File: src/rtl/pipe_adder_pkg.sv
// Shared types and helpers for the segmented, pipelined add/subtract unit.
package pipe_adder_pkg;

  // Operation select carried alongside each operand beat.
  typedef enum logic {
    OP_ADD = 1'b0,
    OP_SUB = 1'b1
  } op_e;

  // Bits resolved per pipeline stage.
  function automatic int seg_count(input int width, input int stages);
    return width / stages;
  endfunction

endpackage

File: src/rtl/pipe_adder_seg.sv
// Combinational ripple segment: per-bit generate/propagate with a carry chain,
// reporting the carry out and the carry entering the segment's top bit.
module adder_seg
  import pipe_adder_pkg::*;
#(
  parameter int SEG = 8
) (
  input  logic [SEG-1:0] i_a,
  input  logic [SEG-1:0] i_b,
  input  logic           i_cin,
  output logic [SEG-1:0] o_sum,
  output logic           o_cout,
  output logic           o_c_msb
);

  logic [SEG-1:0] w_p;
  logic [SEG-1:0] w_g;

  for (genvar gi = 0; gi < SEG; gi++) begin : g_pg
    assign w_p[gi] = i_a[gi] ^ i_b[gi];
    assign w_g[gi] = i_a[gi] & i_b[gi];
  end

  // Ripple the carry through the segment; the last carry seen before the top
  // bit is the carry into the MSB, used for signed overflow.
  always_comb begin
    logic w_carry;
    w_carry = i_cin;
    o_sum   = '0;
    o_c_msb = 1'b0;
    for (int i = 0; i < SEG; i++) begin
      o_c_msb  = w_carry;
      o_sum[i] = w_p[i] ^ w_carry;
      w_carry  = w_g[i] | (w_p[i] & w_carry);
    end
    o_cout = w_carry;
  end

endmodule

File: src/rtl/pipe_adder.sv
// Pipelined add/subtract: one SEG-bit segment resolved per stage, carry held
// in a register between stages, valid/ready handshake with full backpressure.
module pipe_adder
  import pipe_adder_pkg::*;
#(
  parameter int WIDTH  = 32,
  parameter int STAGES = 4
) (
  input  logic             clk,
  input  logic             rst_n,
  input  logic             in_valid,
  output logic             in_ready,
  input  logic [WIDTH-1:0] a,
  input  logic [WIDTH-1:0] b,
  input  logic             cin,
  input  op_e              op,
  output logic             out_valid,
  input  logic             out_ready,
  output logic [WIDTH-1:0] sum,
  output logic             cout,
  output logic             ovf
);

  localparam int SEG = seg_count(WIDTH, STAGES);

  if (WIDTH % STAGES != 0) begin : g_width_check
    $error("pipe_adder: WIDTH must be a multiple of STAGES");
  end

  // Subtraction is a + ~b + 1; the incoming cin only matters for ADD.
  logic [WIDTH-1:0] w_b_eff;
  logic             w_cin_eff;
  assign w_b_eff   = (op == OP_SUB) ? ~b : b;
  assign w_cin_eff = (op == OP_SUB) ? 1'b1 : cin;

  // w_adv[k]: stage k loads this cycle. An empty stage always loads, so
  // bubbles collapse; a full stage loads only when its successor moves.
  logic [STAGES:0] w_adv;
  assign w_adv[STAGES] = out_ready;
  assign in_ready      = w_adv[0];

  for (genvar gi = 0; gi < STAGES; gi++) begin : g_stage
    localparam int SUMW = SEG * (gi + 1);
    localparam int REM  = WIDTH - SUMW;

    logic            r_valid;
    logic [SUMW-1:0] r_sum;
    logic            r_carry;

    logic            w_prev_valid;
    logic [SEG-1:0]  w_seg_a;
    logic [SEG-1:0]  w_seg_b;
    logic [SEG-1:0]  w_seg_sum;
    logic            w_seg_cin;
    logic            w_seg_cout;
    logic            w_seg_c_msb;
    logic [SUMW-1:0] w_sum_in;

    if (gi == 0) begin : g_src
      assign w_prev_valid = in_valid;
      assign w_seg_a      = a[SEG-1:0];
      assign w_seg_b      = w_b_eff[SEG-1:0];
      assign w_seg_cin    = w_cin_eff;
      assign w_sum_in     = w_seg_sum;
    end else begin : g_src
      assign w_prev_valid = g_stage[gi-1].r_valid;
      assign w_seg_a      = g_stage[gi-1].g_rem.r_a_rem[SEG-1:0];
      assign w_seg_b      = g_stage[gi-1].g_rem.r_b_rem[SEG-1:0];
      assign w_seg_cin    = g_stage[gi-1].r_carry;
      assign w_sum_in     = {w_seg_sum, g_stage[gi-1].r_sum};
    end

    adder_seg #(.SEG(SEG)) u_seg (
      .i_a    (w_seg_a),
      .i_b    (w_seg_b),
      .i_cin  (w_seg_cin),
      .o_sum  (w_seg_sum),
      .o_cout (w_seg_cout),
      .o_c_msb(w_seg_c_msb)
    );

    assign w_adv[gi] = !r_valid || w_adv[gi+1];

    // Stage valid, resolved low sum bits and forwarded carry; held while stalled.
    always_ff @(posedge clk or negedge rst_n) begin
      if (!rst_n) begin
        r_valid <= 1'b0;
        r_sum   <= '0;
        r_carry <= 1'b0;
      end else if (w_adv[gi]) begin
        r_valid <= w_prev_valid;
        r_sum   <= w_sum_in;
        r_carry <= w_seg_cout;
      end
    end

    // Operand bits not yet resolved, shifted down so the next segment is at bit 0.
    if (REM > 0) begin : g_rem
      logic [REM-1:0] r_a_rem;
      logic [REM-1:0] r_b_rem;
      logic [REM-1:0] w_a_rem_in;
      logic [REM-1:0] w_b_rem_in;

      if (gi == 0) begin : g_rem_src
        assign w_a_rem_in = a[WIDTH-1:SEG];
        assign w_b_rem_in = w_b_eff[WIDTH-1:SEG];
      end else begin : g_rem_src
        assign w_a_rem_in = g_stage[gi-1].g_rem.r_a_rem[SEG +: REM];
        assign w_b_rem_in = g_stage[gi-1].g_rem.r_b_rem[SEG +: REM];
      end

      // Carry the remaining operand bits forward with the beat.
      always_ff @(posedge clk or negedge rst_n) begin
        if (!rst_n) begin
          r_a_rem <= '0;
          r_b_rem <= '0;
        end else if (w_adv[gi]) begin
          r_a_rem <= w_a_rem_in;
          r_b_rem <= w_b_rem_in;
        end
      end
    end

    if (gi == STAGES - 1) begin : g_out
      logic r_c_msb;

      // Carry into the result MSB, only known once the top segment resolves.
      always_ff @(posedge clk or negedge rst_n) begin
        if (!rst_n) begin
          r_c_msb <= 1'b0;
        end else if (w_adv[gi]) begin
          r_c_msb <= w_seg_c_msb;
        end
      end

      assign out_valid = r_valid;
      assign sum       = r_sum;
      assign cout      = r_carry;
      assign ovf       = r_c_msb ^ r_carry;
    end else begin : g_mid
      logic w_unused_c_msb;
      assign w_unused_c_msb = w_seg_c_msb;
    end
  end

endmodule

File: config.mk
export PLATFORM = asap7
export DESIGN_NAME = pipe_adder
export DESIGN_NICKNAME = d
export VERILOG_FILES = /design/src/rtl/pipe_adder_pkg.sv /design/src/rtl/pipe_adder_seg.sv /design/src/rtl/pipe_adder.sv
export SDC_FILE = /design/constraint.sdc
export NUM_CORES = 1
export LEC_CHECK = 0
export ABC_CLOCK_PERIOD_IN_PS = 710
export BUFFER_PORTS_ARGS = -buffer_cell BUFx2_ASAP7_75t_R
export CAP_MARGIN = 20
export CORE_MARGIN = 1
export CORE_UTILIZATION = 54
export CORNER = WC
export CTS_CLUSTER_DIAMETER = 25
export DETAILED_ROUTE_END_ITERATION = 10
export HOLD_SLACK_MARGIN = 3.0
export PLACE_DENSITY = 0.78
export SETUP_SLACK_MARGIN = 15.0
export SLEW_MARGIN = 15
export SYNTH_ARGS = -nofsm -noshare
export SYNTH_HDL_FRONTEND = slang
export SYNTH_HIERARCHICAL = 1
export SYNTH_MINIMUM_KEEP_SIZE = 0
export SYNTH_SLANG_ARGS = --single-unit
export TNS_END_PERCENT = 5
File: constraint.sdc
# times in ps, capacitances in fF
create_clock -name clk -period 710 [get_ports clk]
set_clock_uncertainty 15 [all_clocks]
set_input_delay 0 -clock clk [delete_from_list [all_inputs] [get_ports clk]]
set_output_delay 0 -clock clk [all_outputs]
set_load 5 [all_outputs]
After elaboration in Yosys (flattened, before gate mapping)
Cells that the tools add are included.
{"block": "word_totals", "regBits": 185, "input_bits": 70, "wordCells": 191}
{"block": "op_classes", "muxes": 2, "n_bitwise": 162, "n_reduce_logical": 8}
{"operator": "XOR 1 bit", "n": 65}
{"operator": "AND 1 bit", "n": 64}
{"operator": "2-to-1 mux 32 bit", "n": 1}
{"operator": "inverter 32 bit", "n": 1}
{"operator": "bitwise OR 1 bit", "n": 32}
{"operator": "logical NOT 1 bit", "n": 4}
{"operator": "logical OR 1 bit", "n": 4}
{"operator": "2-to-1 mux 1 bit", "n": 1}

Logic depth before layout (Yosys ltp)
Gate-level depths: netlist of the first run.
{"block": "depth", "ltp_word": 19, "depth_mapped": 20, "ltp_nobuf": 18}

By module
Netlist of the first run, hierarchy kept.
{"module": "pipe_adder", "instances": 1, "cells_per_inst": 722, "area_each_um2": 118.827, "seq_area_each_um2": 70.130}
{"module": "adder_seg", "instances": 4, "cells_per_inst": 24, "area_each_um2": 2.799, "seq_area_each_um2": 0.000}

Least setup slack after synthesis of the first run
Ideal clock, no wire load.
{"block": "synth_path", "kind": "input port to flip-flop", "start": "input port op", "end": "register g_stage[0].r_sum[7]", "setup_ps": 34.7, "arrival_time_ps": 725.0, "t_required_ps": 660.3, "slack_ps": -64.8, "path_stages": 20, "cell_sequence": "BUFx2 BUFx2 XOR2x2 FAx1 INVx3 FAx1 INVx3 FAx1 INVx3 FAx1 INVx3 FAx1 INVx3 FAx1 INVx3 FAx1 INVx3 FAx1 INVx3 AO21x1"}
{"block": "synth_via", "elab_chain_len": 17}
{"element": "start: declaration", "line": "pipe_adder.sv:16", "rtl": "input op_e op,"}
{"element": "2-to-1 mux 32 bit (*)", "line": "pipe_adder.sv:33", "rtl": "assign w_b_eff = (op == OP_SUB) ? ~b : b;"}
{"element": "named net w_b_eff[0]", "line": "pipe_adder.sv:31", "rtl": "logic [WIDTH-1:0] w_b_eff;"}
{"element": "XOR 1 bit", "line": "pipe_adder_seg.sv:20", "rtl": "assign w_p[gi] = i_a[gi] ^ i_b[gi];"}
{"element": "AND 1 bit", "line": "pipe_adder_seg.sv:34", "rtl": "w_carry = w_g[i] | (w_p[i] & w_carry);"}
{"element": "bitwise OR 1 bit (*)", "line": "pipe_adder_seg.sv:34"}
{"element": "AND 1 bit (*)", "line": "pipe_adder_seg.sv:34"}
{"element": "bitwise OR 1 bit (*)", "line": "pipe_adder_seg.sv:34"}
{"element": "AND 1 bit (*)", "line": "pipe_adder_seg.sv:34"}
{"element": "[... 4 more ...]"}
{"element": "bitwise OR 1 bit (*)", "line": "pipe_adder_seg.sv:34"}
{"element": "AND 1 bit (*)", "line": "pipe_adder_seg.sv:34"}
{"element": "bitwise OR 1 bit (*)", "line": "pipe_adder_seg.sv:34"}
{"element": "AND 1 bit (*)", "line": "pipe_adder_seg.sv:34"}
{"element": "bitwise OR 1 bit (*)", "line": "pipe_adder_seg.sv:34"}
{"element": "named net g_stage[0].g_mid.w_unused_c_msb", "line": "pipe_adder.sv:141", "rtl": "logic w_unused_c_msb;"}
{"element": "XOR 1 bit (*)", "line": "pipe_adder_seg.sv:33", "rtl": "o_sum[i] = w_p[i] ^ w_carry;"}
{"element": "named net g_stage[0].w_seg_sum[7]", "line": "pipe_adder.sv:53", "rtl": "logic [SEG-1:0] w_seg_sum;"}
{"element": "end signal: assignment", "line": "pipe_adder.sv:92", "rtl": "r_sum <= w_sum_in;"}
{"element": "end: declaration", "line": "pipe_adder.sv:47", "rtl": "logic [SUMW-1:0] r_sum;"}
Mark *: on every way through the listed nets, which the timed path passes. The rest lies on a longest branch.
A chain may end at the register's enable or synchronous reset.

Worst setup path after layout of the first run
{"block": "layout_path", "start": "register g_stage[1].r_carry", "end": "register g_stage[2].r_sum[23]"}
{"block": "layout_via", "elab_chain_len": 15}
{"element": "start: declaration", "line": "pipe_adder.sv:48", "rtl": "logic r_carry;"}
{"element": "start signal: assignment", "line": "pipe_adder.sv:93", "rtl": "r_carry <= w_seg_cout;"}
{"element": "AND 1 bit", "line": "pipe_adder_seg.sv:34"}
{"element": "bitwise OR 1 bit", "line": "pipe_adder_seg.sv:34"}
{"element": "AND 1 bit", "line": "pipe_adder_seg.sv:34"}
{"element": "bitwise OR 1 bit", "line": "pipe_adder_seg.sv:34"}
{"element": "AND 1 bit", "line": "pipe_adder_seg.sv:34"}
{"element": "bitwise OR 1 bit", "line": "pipe_adder_seg.sv:34"}
{"element": "AND 1 bit", "line": "pipe_adder_seg.sv:34"}
{"element": "bitwise OR 1 bit", "line": "pipe_adder_seg.sv:34"}
{"element": "AND 1 bit", "line": "pipe_adder_seg.sv:34"}
{"element": "bitwise OR 1 bit", "line": "pipe_adder_seg.sv:34"}
{"element": "AND 1 bit", "line": "pipe_adder_seg.sv:34"}
{"element": "bitwise OR 1 bit", "line": "pipe_adder_seg.sv:34"}
{"element": "AND 1 bit", "line": "pipe_adder_seg.sv:34"}
{"element": "bitwise OR 1 bit", "line": "pipe_adder_seg.sv:34"}
{"element": "named net g_stage[2].g_mid.w_unused_c_msb", "line": "pipe_adder.sv:141"}
{"element": "XOR 1 bit", "line": "pipe_adder_seg.sv:33"}
{"element": "named net g_stage[2].w_seg_sum[7]", "line": "pipe_adder.sv:53"}
{"element": "end signal: assignment", "line": "pipe_adder.sv:92"}
{"element": "end: declaration", "line": "pipe_adder.sv:47"}
The timed path passes the listed nets, and every way through them passes these cells.

==> results of run 1 <==
[power by group]
group | switching (W) | internal (W)
sequential | 0.0000436 | 0.000321
combinational | 0.000185 | 0.000168
clock | 0.0000985 | 0.0000927
total | 0.000327 | 0.000581
[worst max-delay path: stages (launching register included)]
cell and delay [ps]:
DFFASRHQNx1 91, INVx1 23, FAx1 49, INVx3 21
FAx1 49, INVx3 22, FAx1 46, INVx3 21
FAx1 47, INVx3 21, FAx1 50, INVx3 21
FAx1 46, INVx3 20, FAx1 45, INVx3 20
FAx1 91, INVx3 17, AO21x1 28
[cell type report]
type	instances	area (um2)	share of cell area
Multi-Input combinational cell	439	46.8	0.271
Timing Repair Buffer	391	29.0	0.168
Clock inverter	14	3.00	0.0174
Tap cell	114	3.32	0.0193
Inverter	150	8.44	0.0490
Tie cell	185	8.09	0.0470
Sequential cell	185	70.1	0.407
Clock buffer	18	3.54	0.0206
[worst paths after layout]
| path | startpoint | to | slack (ps) | depth (start not counted) |
|---|---|---|---|---|
| worst min-delay path | out_ready | sum[29] | 10 | 6 |
| min in group asynchronous | rst_n | g_stage[2].g_rem.r_a_rem[6] | 29 | 6 |
| max in group asynchronous | rst_n | out_valid | 545 | 7 |
| worst max-delay path | g_stage[1].r_carry | g_stage[2].r_sum[23] | -69 | 18 |
| worst max register to register | g_stage[1].r_carry | g_stage[2].r_sum[23] | -69 | 18 |
| worst min register to register | g_stage[0].r_valid | g_stage[1].r_valid | 65 | 1 |
[cell usage after synthesis]
cell,count
AND2x2,50
AO21x1,77
AO21x2,8
AOI21x1,40
BUFx12f,5
BUFx2,22
BUFx3,7
BUFx4f,6
BUFx6f,3
DFFASRHQNx1,185
FAx1,32
INVx1,86
INVx3,64
NAND2x1,60
NOR2x1,77
NOR3x1,1
OA21x2,56
OR2x2,2
OR3x1,1
OR4x1,1
OR5x1,1
TIEHIx1,1
XOR2x2,33
[stage by stage]
step / setup TNS [ps] / area (um2) / utilization / std cells
CTS: -176 / 171 / 0.720 / 1481
global placement: -142 / 146 / 0.616 / 1201
global route: -454 / 172 / 0.725 / 1496
floorplan: -124 / 138 / - / 1002
detailed placement: -205 / 146 / 0.616 / 1201
finish: -198 / 172 / 0.725 / 1496
[cell families after synthesis]
kind of cell             after synthesis  share of synthesized area
buffers and inverters                193                      0.101
adder cells (fa/ha/maj)               32                     0.0502
AO/OA/AOI/OAI                        181                      0.138
AND/OR/NAND/NOR                      193                      0.131
other                                  1                   0.000336
XOR/XNOR                              33                     0.0407
flip-flops                           185                      0.539
[sequential cells by signal, indices dropped and copies added (netlist names)]
| name | count |
|---|---|
| cout | 1 |
| g_stage.g_out.r_c_msb | 1 |
| g_stage.g_rem.r_a_rem | 48 |
| g_stage.g_rem.r_b_rem | 48 |
| g_stage.r_carry | 3 |
| g_stage.r_sum | 48 |
| g_stage.r_valid | 3 |
| out_valid | 1 |
| sum | 32 |
[routing by layer]
layer	vias to the layer above	routed length (um)	share of wire
M3	524	1220	0.51
M6	0	0	0
M5	0	64	0.027
M2	4801	859	0.36
M7	-	0	0
M1	3313	-	-
M4	75	229	0.096
[repair_timing]
| action | CTS | global route |
|---|---|---|
| setup buffers | 0 | 0 |
| endpoints found under the hold margin | 165 | 8 |
| endpoints found under the setup margin | 9 | 10 |
| hold buffers | 248 | 15 |
| pin swaps | 1 | 0 |
==> flow_summary_export.csv, run 1 <==
group,metric,value,unit
finish,nets,1471,
grt,grt_util_all_layers,0.0969,
critical_path,path_class,"register to register",
cts,cts_made_buffers,17,
power_and_ir_drop,power.density,5280,mW/mm2
finish,drive_above_1_share,0.461,
critical_path,arrival,859,ps
sta,maxSlewHeadroom,0.306,
finish,area_growth_syn_to_layout,32.5,%
placement,dp_slack,-54.8,ps
yosys,ys_seq_area_frac,0.539,
grt,grt_pass1_wl,3880,um
detailed_routing,firstDrtPassIters,4,
detailed_routing,wl,2380,um
floorplanning,dieArea,307,um2
yosys,netlist_instances,818,
yosys,yosysUniqueCellTypes,23,
outcome,failed_checks,"negative setup slack",
grt,grt_use_m2,0.226,
detailed_routing,vias_per_cell,5.82,
yosys,yosysTopAreaCellShare,0.539,
floorplanning,start_util,0.547,
yosys,syn_area_per_cell,0.159,um2
grt,grt_max_degree,87,
yosys,synthTopCellsByArea,"DFFASRHQNx1, AO21x1, NOR2x1",
cts,clk_pin_slew,28,ps
critical_path,cp-end-kind,"register",
grt,grt-busiest-layer,"M2",
placement,io_buffers,105,
sta,min_period_over_period,1.10,
hold_path,hp-class,"primary input to register",
sta,worst_slack,-69.4,ps
sta,setup_viol,5,
floorplanning,die-height,17.5,um
detailed_routing,vias,8713,
sta,tightest_slew,222,ps
finish,antenna_cells,0,
cts,cts_root_buffer,"BUFx4",
grt,grt_overflow,0,
cts,clockBufferDepth,2,
grt,grt_pass1_vias,8305,
run,maxCapViolations,0,
floorplanning,num_rows,57,
grt,use_m4,0.0264,
critical_path,critPathMaxFanout,2,
sta,period_needed,779,ps
outcome,outcome,"complete, but fails checks",
sta,whs,10.1,ps
cts,clock_latency,128,ps
detailed_routing,drcViolationCount,0,
cts,cts_tree,"built",
floorplanning,pin_count,106,
sta,drv_slew,0,
finish,n_fill_cell,1032,
floorplanning,fp.coreArea,238,um2
sta,hold_violations,0,
yosys,synthesis.area,130,um2
detailed_routing,wl_per_cell,1.59,um
yosys,ys_ff_latch,185,
yosys,yosys.area.top_type,"DFFASRHQNx1",
detailed_routing,antenna_left,0,
cts,htree_levels,4,
sta,rsz0062_at_grt,"true",
power_and_ir_drop,max-vdd-ir-drop,2350,uV
critical_path,worstPathRequired,789,ps
power_and_ir_drop,finalPower,0.000910,W
detailed_routing,dr.first_iter.drc_count,289,
cts,cts.sinks,185,
floorplanning,die_w,17.5,um
grt,grt_util_m3,0.203,
critical_path,start_kind,"register",
power_and_ir_drop,power_leakage,1520,nW
placement,place.gp.congestion,0.535,
yosys,yosysWarnings,36,
finish,layout_common_cells,"BUFx2, DFFASRHQNx1, TIEHIx1",
finish,mostFrequentLayoutCell,"BUFx2",
sta,fmax,1280,MHz
placement,post-dp-hpwl,1420,um
Note: power is estimated with default switching activity, not from simulation.
==> run 2, diff against run 1 <==
--- a/config.mk
+++ b/config.mk
@@ -16,10 +16,11 @@
 export HOLD_SLACK_MARGIN = 3.0
 export PLACE_DENSITY = 0.78
 export SETUP_SLACK_MARGIN = 15.0
+export SKIP_CTS_REPAIR_TIMING = 1
 export SLEW_MARGIN = 15
 export SYNTH_ARGS = -nofsm -noshare
 export SYNTH_HDL_FRONTEND = slang
 export SYNTH_HIERARCHICAL = 1
 export SYNTH_MINIMUM_KEEP_SIZE = 0
 export SYNTH_SLANG_ARGS = --single-unit
-export TNS_END_PERCENT = 5
+export TNS_END_PERCENT = 10
==> flow_summary_export.csv, run 2 (synthesis gave the netlist of run 1 again) <==
group,metric,value,unit
outcome,outcome,"complete, but fails checks",
outcome,failed_checks,"negative hold slack, negative setup slack",
placement,post-dp-hpwl,1420,um
floorplanning,dieArea,307,um2
critical_path,path_class,"register to register",
cts,clockBufferDepth,2,
cts,cts_made_buffers,17,
floorplanning,start_util,0.547,
detailed_routing,vias,8636,
grt,grt_pass1_vias,6868,
critical_path,arrival,858,ps
sta,worst_slack,-69.3,ps
critical_path,start_kind,"register",
cts,htree_levels,4,
critical_path,path_buf_inv,9,
detailed_routing,wl_per_cell,1.61,um
detailed_routing,wl_m4,212,um
critical_path,worstPathRequired,789,ps
finish,reg.largest.list,"g_stage.g_rem.r_a_rem (48), g_stage.g_rem.r_b_rem (48), g_stage.r_sum (48)",
hold_path,hp-class,"primary input to register",
sta,tightest_slew,221,ps
floorplanning,fp.coreArea,238,um2
power_and_ir_drop,finalPower,0.000909,W
detailed_routing,routed-wl-m3,1250,um
sta,whs,-32.2,ps
power_and_ir_drop,max-vdd-ir-drop,2350,uV
grt,grt_overflow,0,
critical_path,regToRegSetupSlack,-69,ps
sta,rsz0062_at_grt,"true",
critical_path,cp_slowest_cell,"DFFASRHQNx1",
finish,antenna_cells,0,
sta,period_needed,779,ps
detailed_routing,wl,2380,um
cts,cts.sinks,185,
detailed_routing,detail_route.wirelength.m2,854,um
run,maxCapViolations,0,
critical_path,slowest_delay,91,ps
finish,layout_common_cells,"BUFx2, DFFASRHQNx1, TIEHIx1",
detailed_routing,antenna_left,0,
cts,clk_pin_slew,28,ps
sta,setup_viol,5,
detailed_routing,vias_per_cell,5.83,
placement,place.gp.congestion,0.535,
finish,area_growth_syn_to_layout,31.7,%
sta,fmax,1280,MHz
critical_path,critPathMaxFanout,2,
finish,mostFrequentLayoutCell,"BUFx2",
detailed_routing,dr.first_iter.drc_count,217,
sta,min_period_over_period,1.10,
placement,io_buffers,105,
cts,clock_latency,128,ps
critical_path,crit_family,"adder cells",
finish,drive_above_1_share,0.455,
floorplanning,pin_count,106,
detailed_routing,drcViolationCount,0,
grt,grt_pass1_wl,3190,um
placement,dp_slack,-54.8,ps
detailed_routing,firstDrtPassIters,4,
critical_path,cp-end-kind,"register",
floorplanning,num_rows,57,
power_and_ir_drop,power_leakage,1500,nW
finish,n_fill_cell,1064,
cts,cts_tree,"built",
sta,hold_violations,8,
floorplanning,die_w,17.5,um
power_and_ir_drop,power.density,5310,mW/mm2
finish,stdcell_count,1481,
placement,placedCellCount,1201,
sta,maxSlewHeadroom,0.308,
cts,cts_root_buffer,"BUFx4",
finish,nets,1456,
grt,grt_util_all_layers,0.0794,
critical_path,crit_path_cell_trace,"INVx1, FAx1, INVx3, FAx1, INVx3, FAx1, INVx3, FAx1, INVx3, FAx1, INVx3, FAx1, INVx3, FAx1, INVx3, FAx1, INVx3, AO21x1",
grt,grt_max_degree,89,
floorplanning,die-height,17.5,um
sta,drv_slew,0,
-- run 2: cell types whose count changed in the layout (fill, tap and decap cells not counted), sizes merged --
cell	before	now
BUF	409	394
-- run 2: metal layers --
layer  up-vias  part of all wire  track usage
M1        3285                 -            -
M3         498              0.52        0.149
M4          77             0.089       0.0260
M2        4776              0.36        0.199
M7           -                 0            0
M6           0                 0            0
M5           0             0.029       0.0220
-- run 2: stage by stage --
stage | util | setup TNS [ps] | cell area, um2
6_report | 0.720 | -197 | 171
5_1_grt | 0.720 | -470 | 171
4_1_cts | 0.644 | -181 | 153
3_5_place_dp | 0.616 | -205 | 146
3_3_place_gp | 0.616 | -142 | 146
2_1_floorplan | - | -124 | 138
-- run 2: worst reg2reg max path, stage by stage, from the launching register on --
cell	delay [ps]
DFFASRHQNx1	91
INVx1	24
FAx1	50
INVx3	21
FAx1	49
INVx3	21
FAx1	49
INVx3	22
FAx1	46
INVx3	21
FAx1	49
INVx3	21
FAx1	46
INVx3	20
FAx1	45
INVx3	20
FAx1	91
INVx3	18
AO21x1	28
-- run 2: final timing paths --
check | end | startpoint | cells after the start
setup / recovery | g_stage[2].r_sum[23] | g_stage[1].r_carry | 18
setup reg to reg | g_stage[2].r_sum[23] | g_stage[1].r_carry | 18
max in group asynchronous | out_valid | rst_n | 6
hold / removal | g_stage[0].g_rem.r_a_rem[19] | a[27] | 5
hold reg to reg | g_stage[1].r_valid | g_stage[0].r_valid | 1
min in group asynchronous | g_stage[2].g_rem.r_a_rem[6] | rst_n | 5
-- run 2: power by group --
part / internal (W) / switching, W / total [W]
clock: 0.0000927 / 0.0000989 / 0.000192
sequential: 0.000321 / 0.0000435 / 0.000365
combinational: 0.000167 / 0.000185 / 0.000353
-- run 2: area by class of cell --
type / instances / area, um2 / area share
sequential: 185 / 70.1 / 0.410
multi-input combinational: 439 / 46.8 / 0.273
timing repair buffer: 376 / 27.9 / 0.163
inverter: 150 / 8.44 / 0.0493
tie: 185 / 8.09 / 0.0473
clock buffer: 18 / 3.54 / 0.0207
tap: 114 / 3.32 / 0.0194
clock inverter: 14 / 3.00 / 0.0175
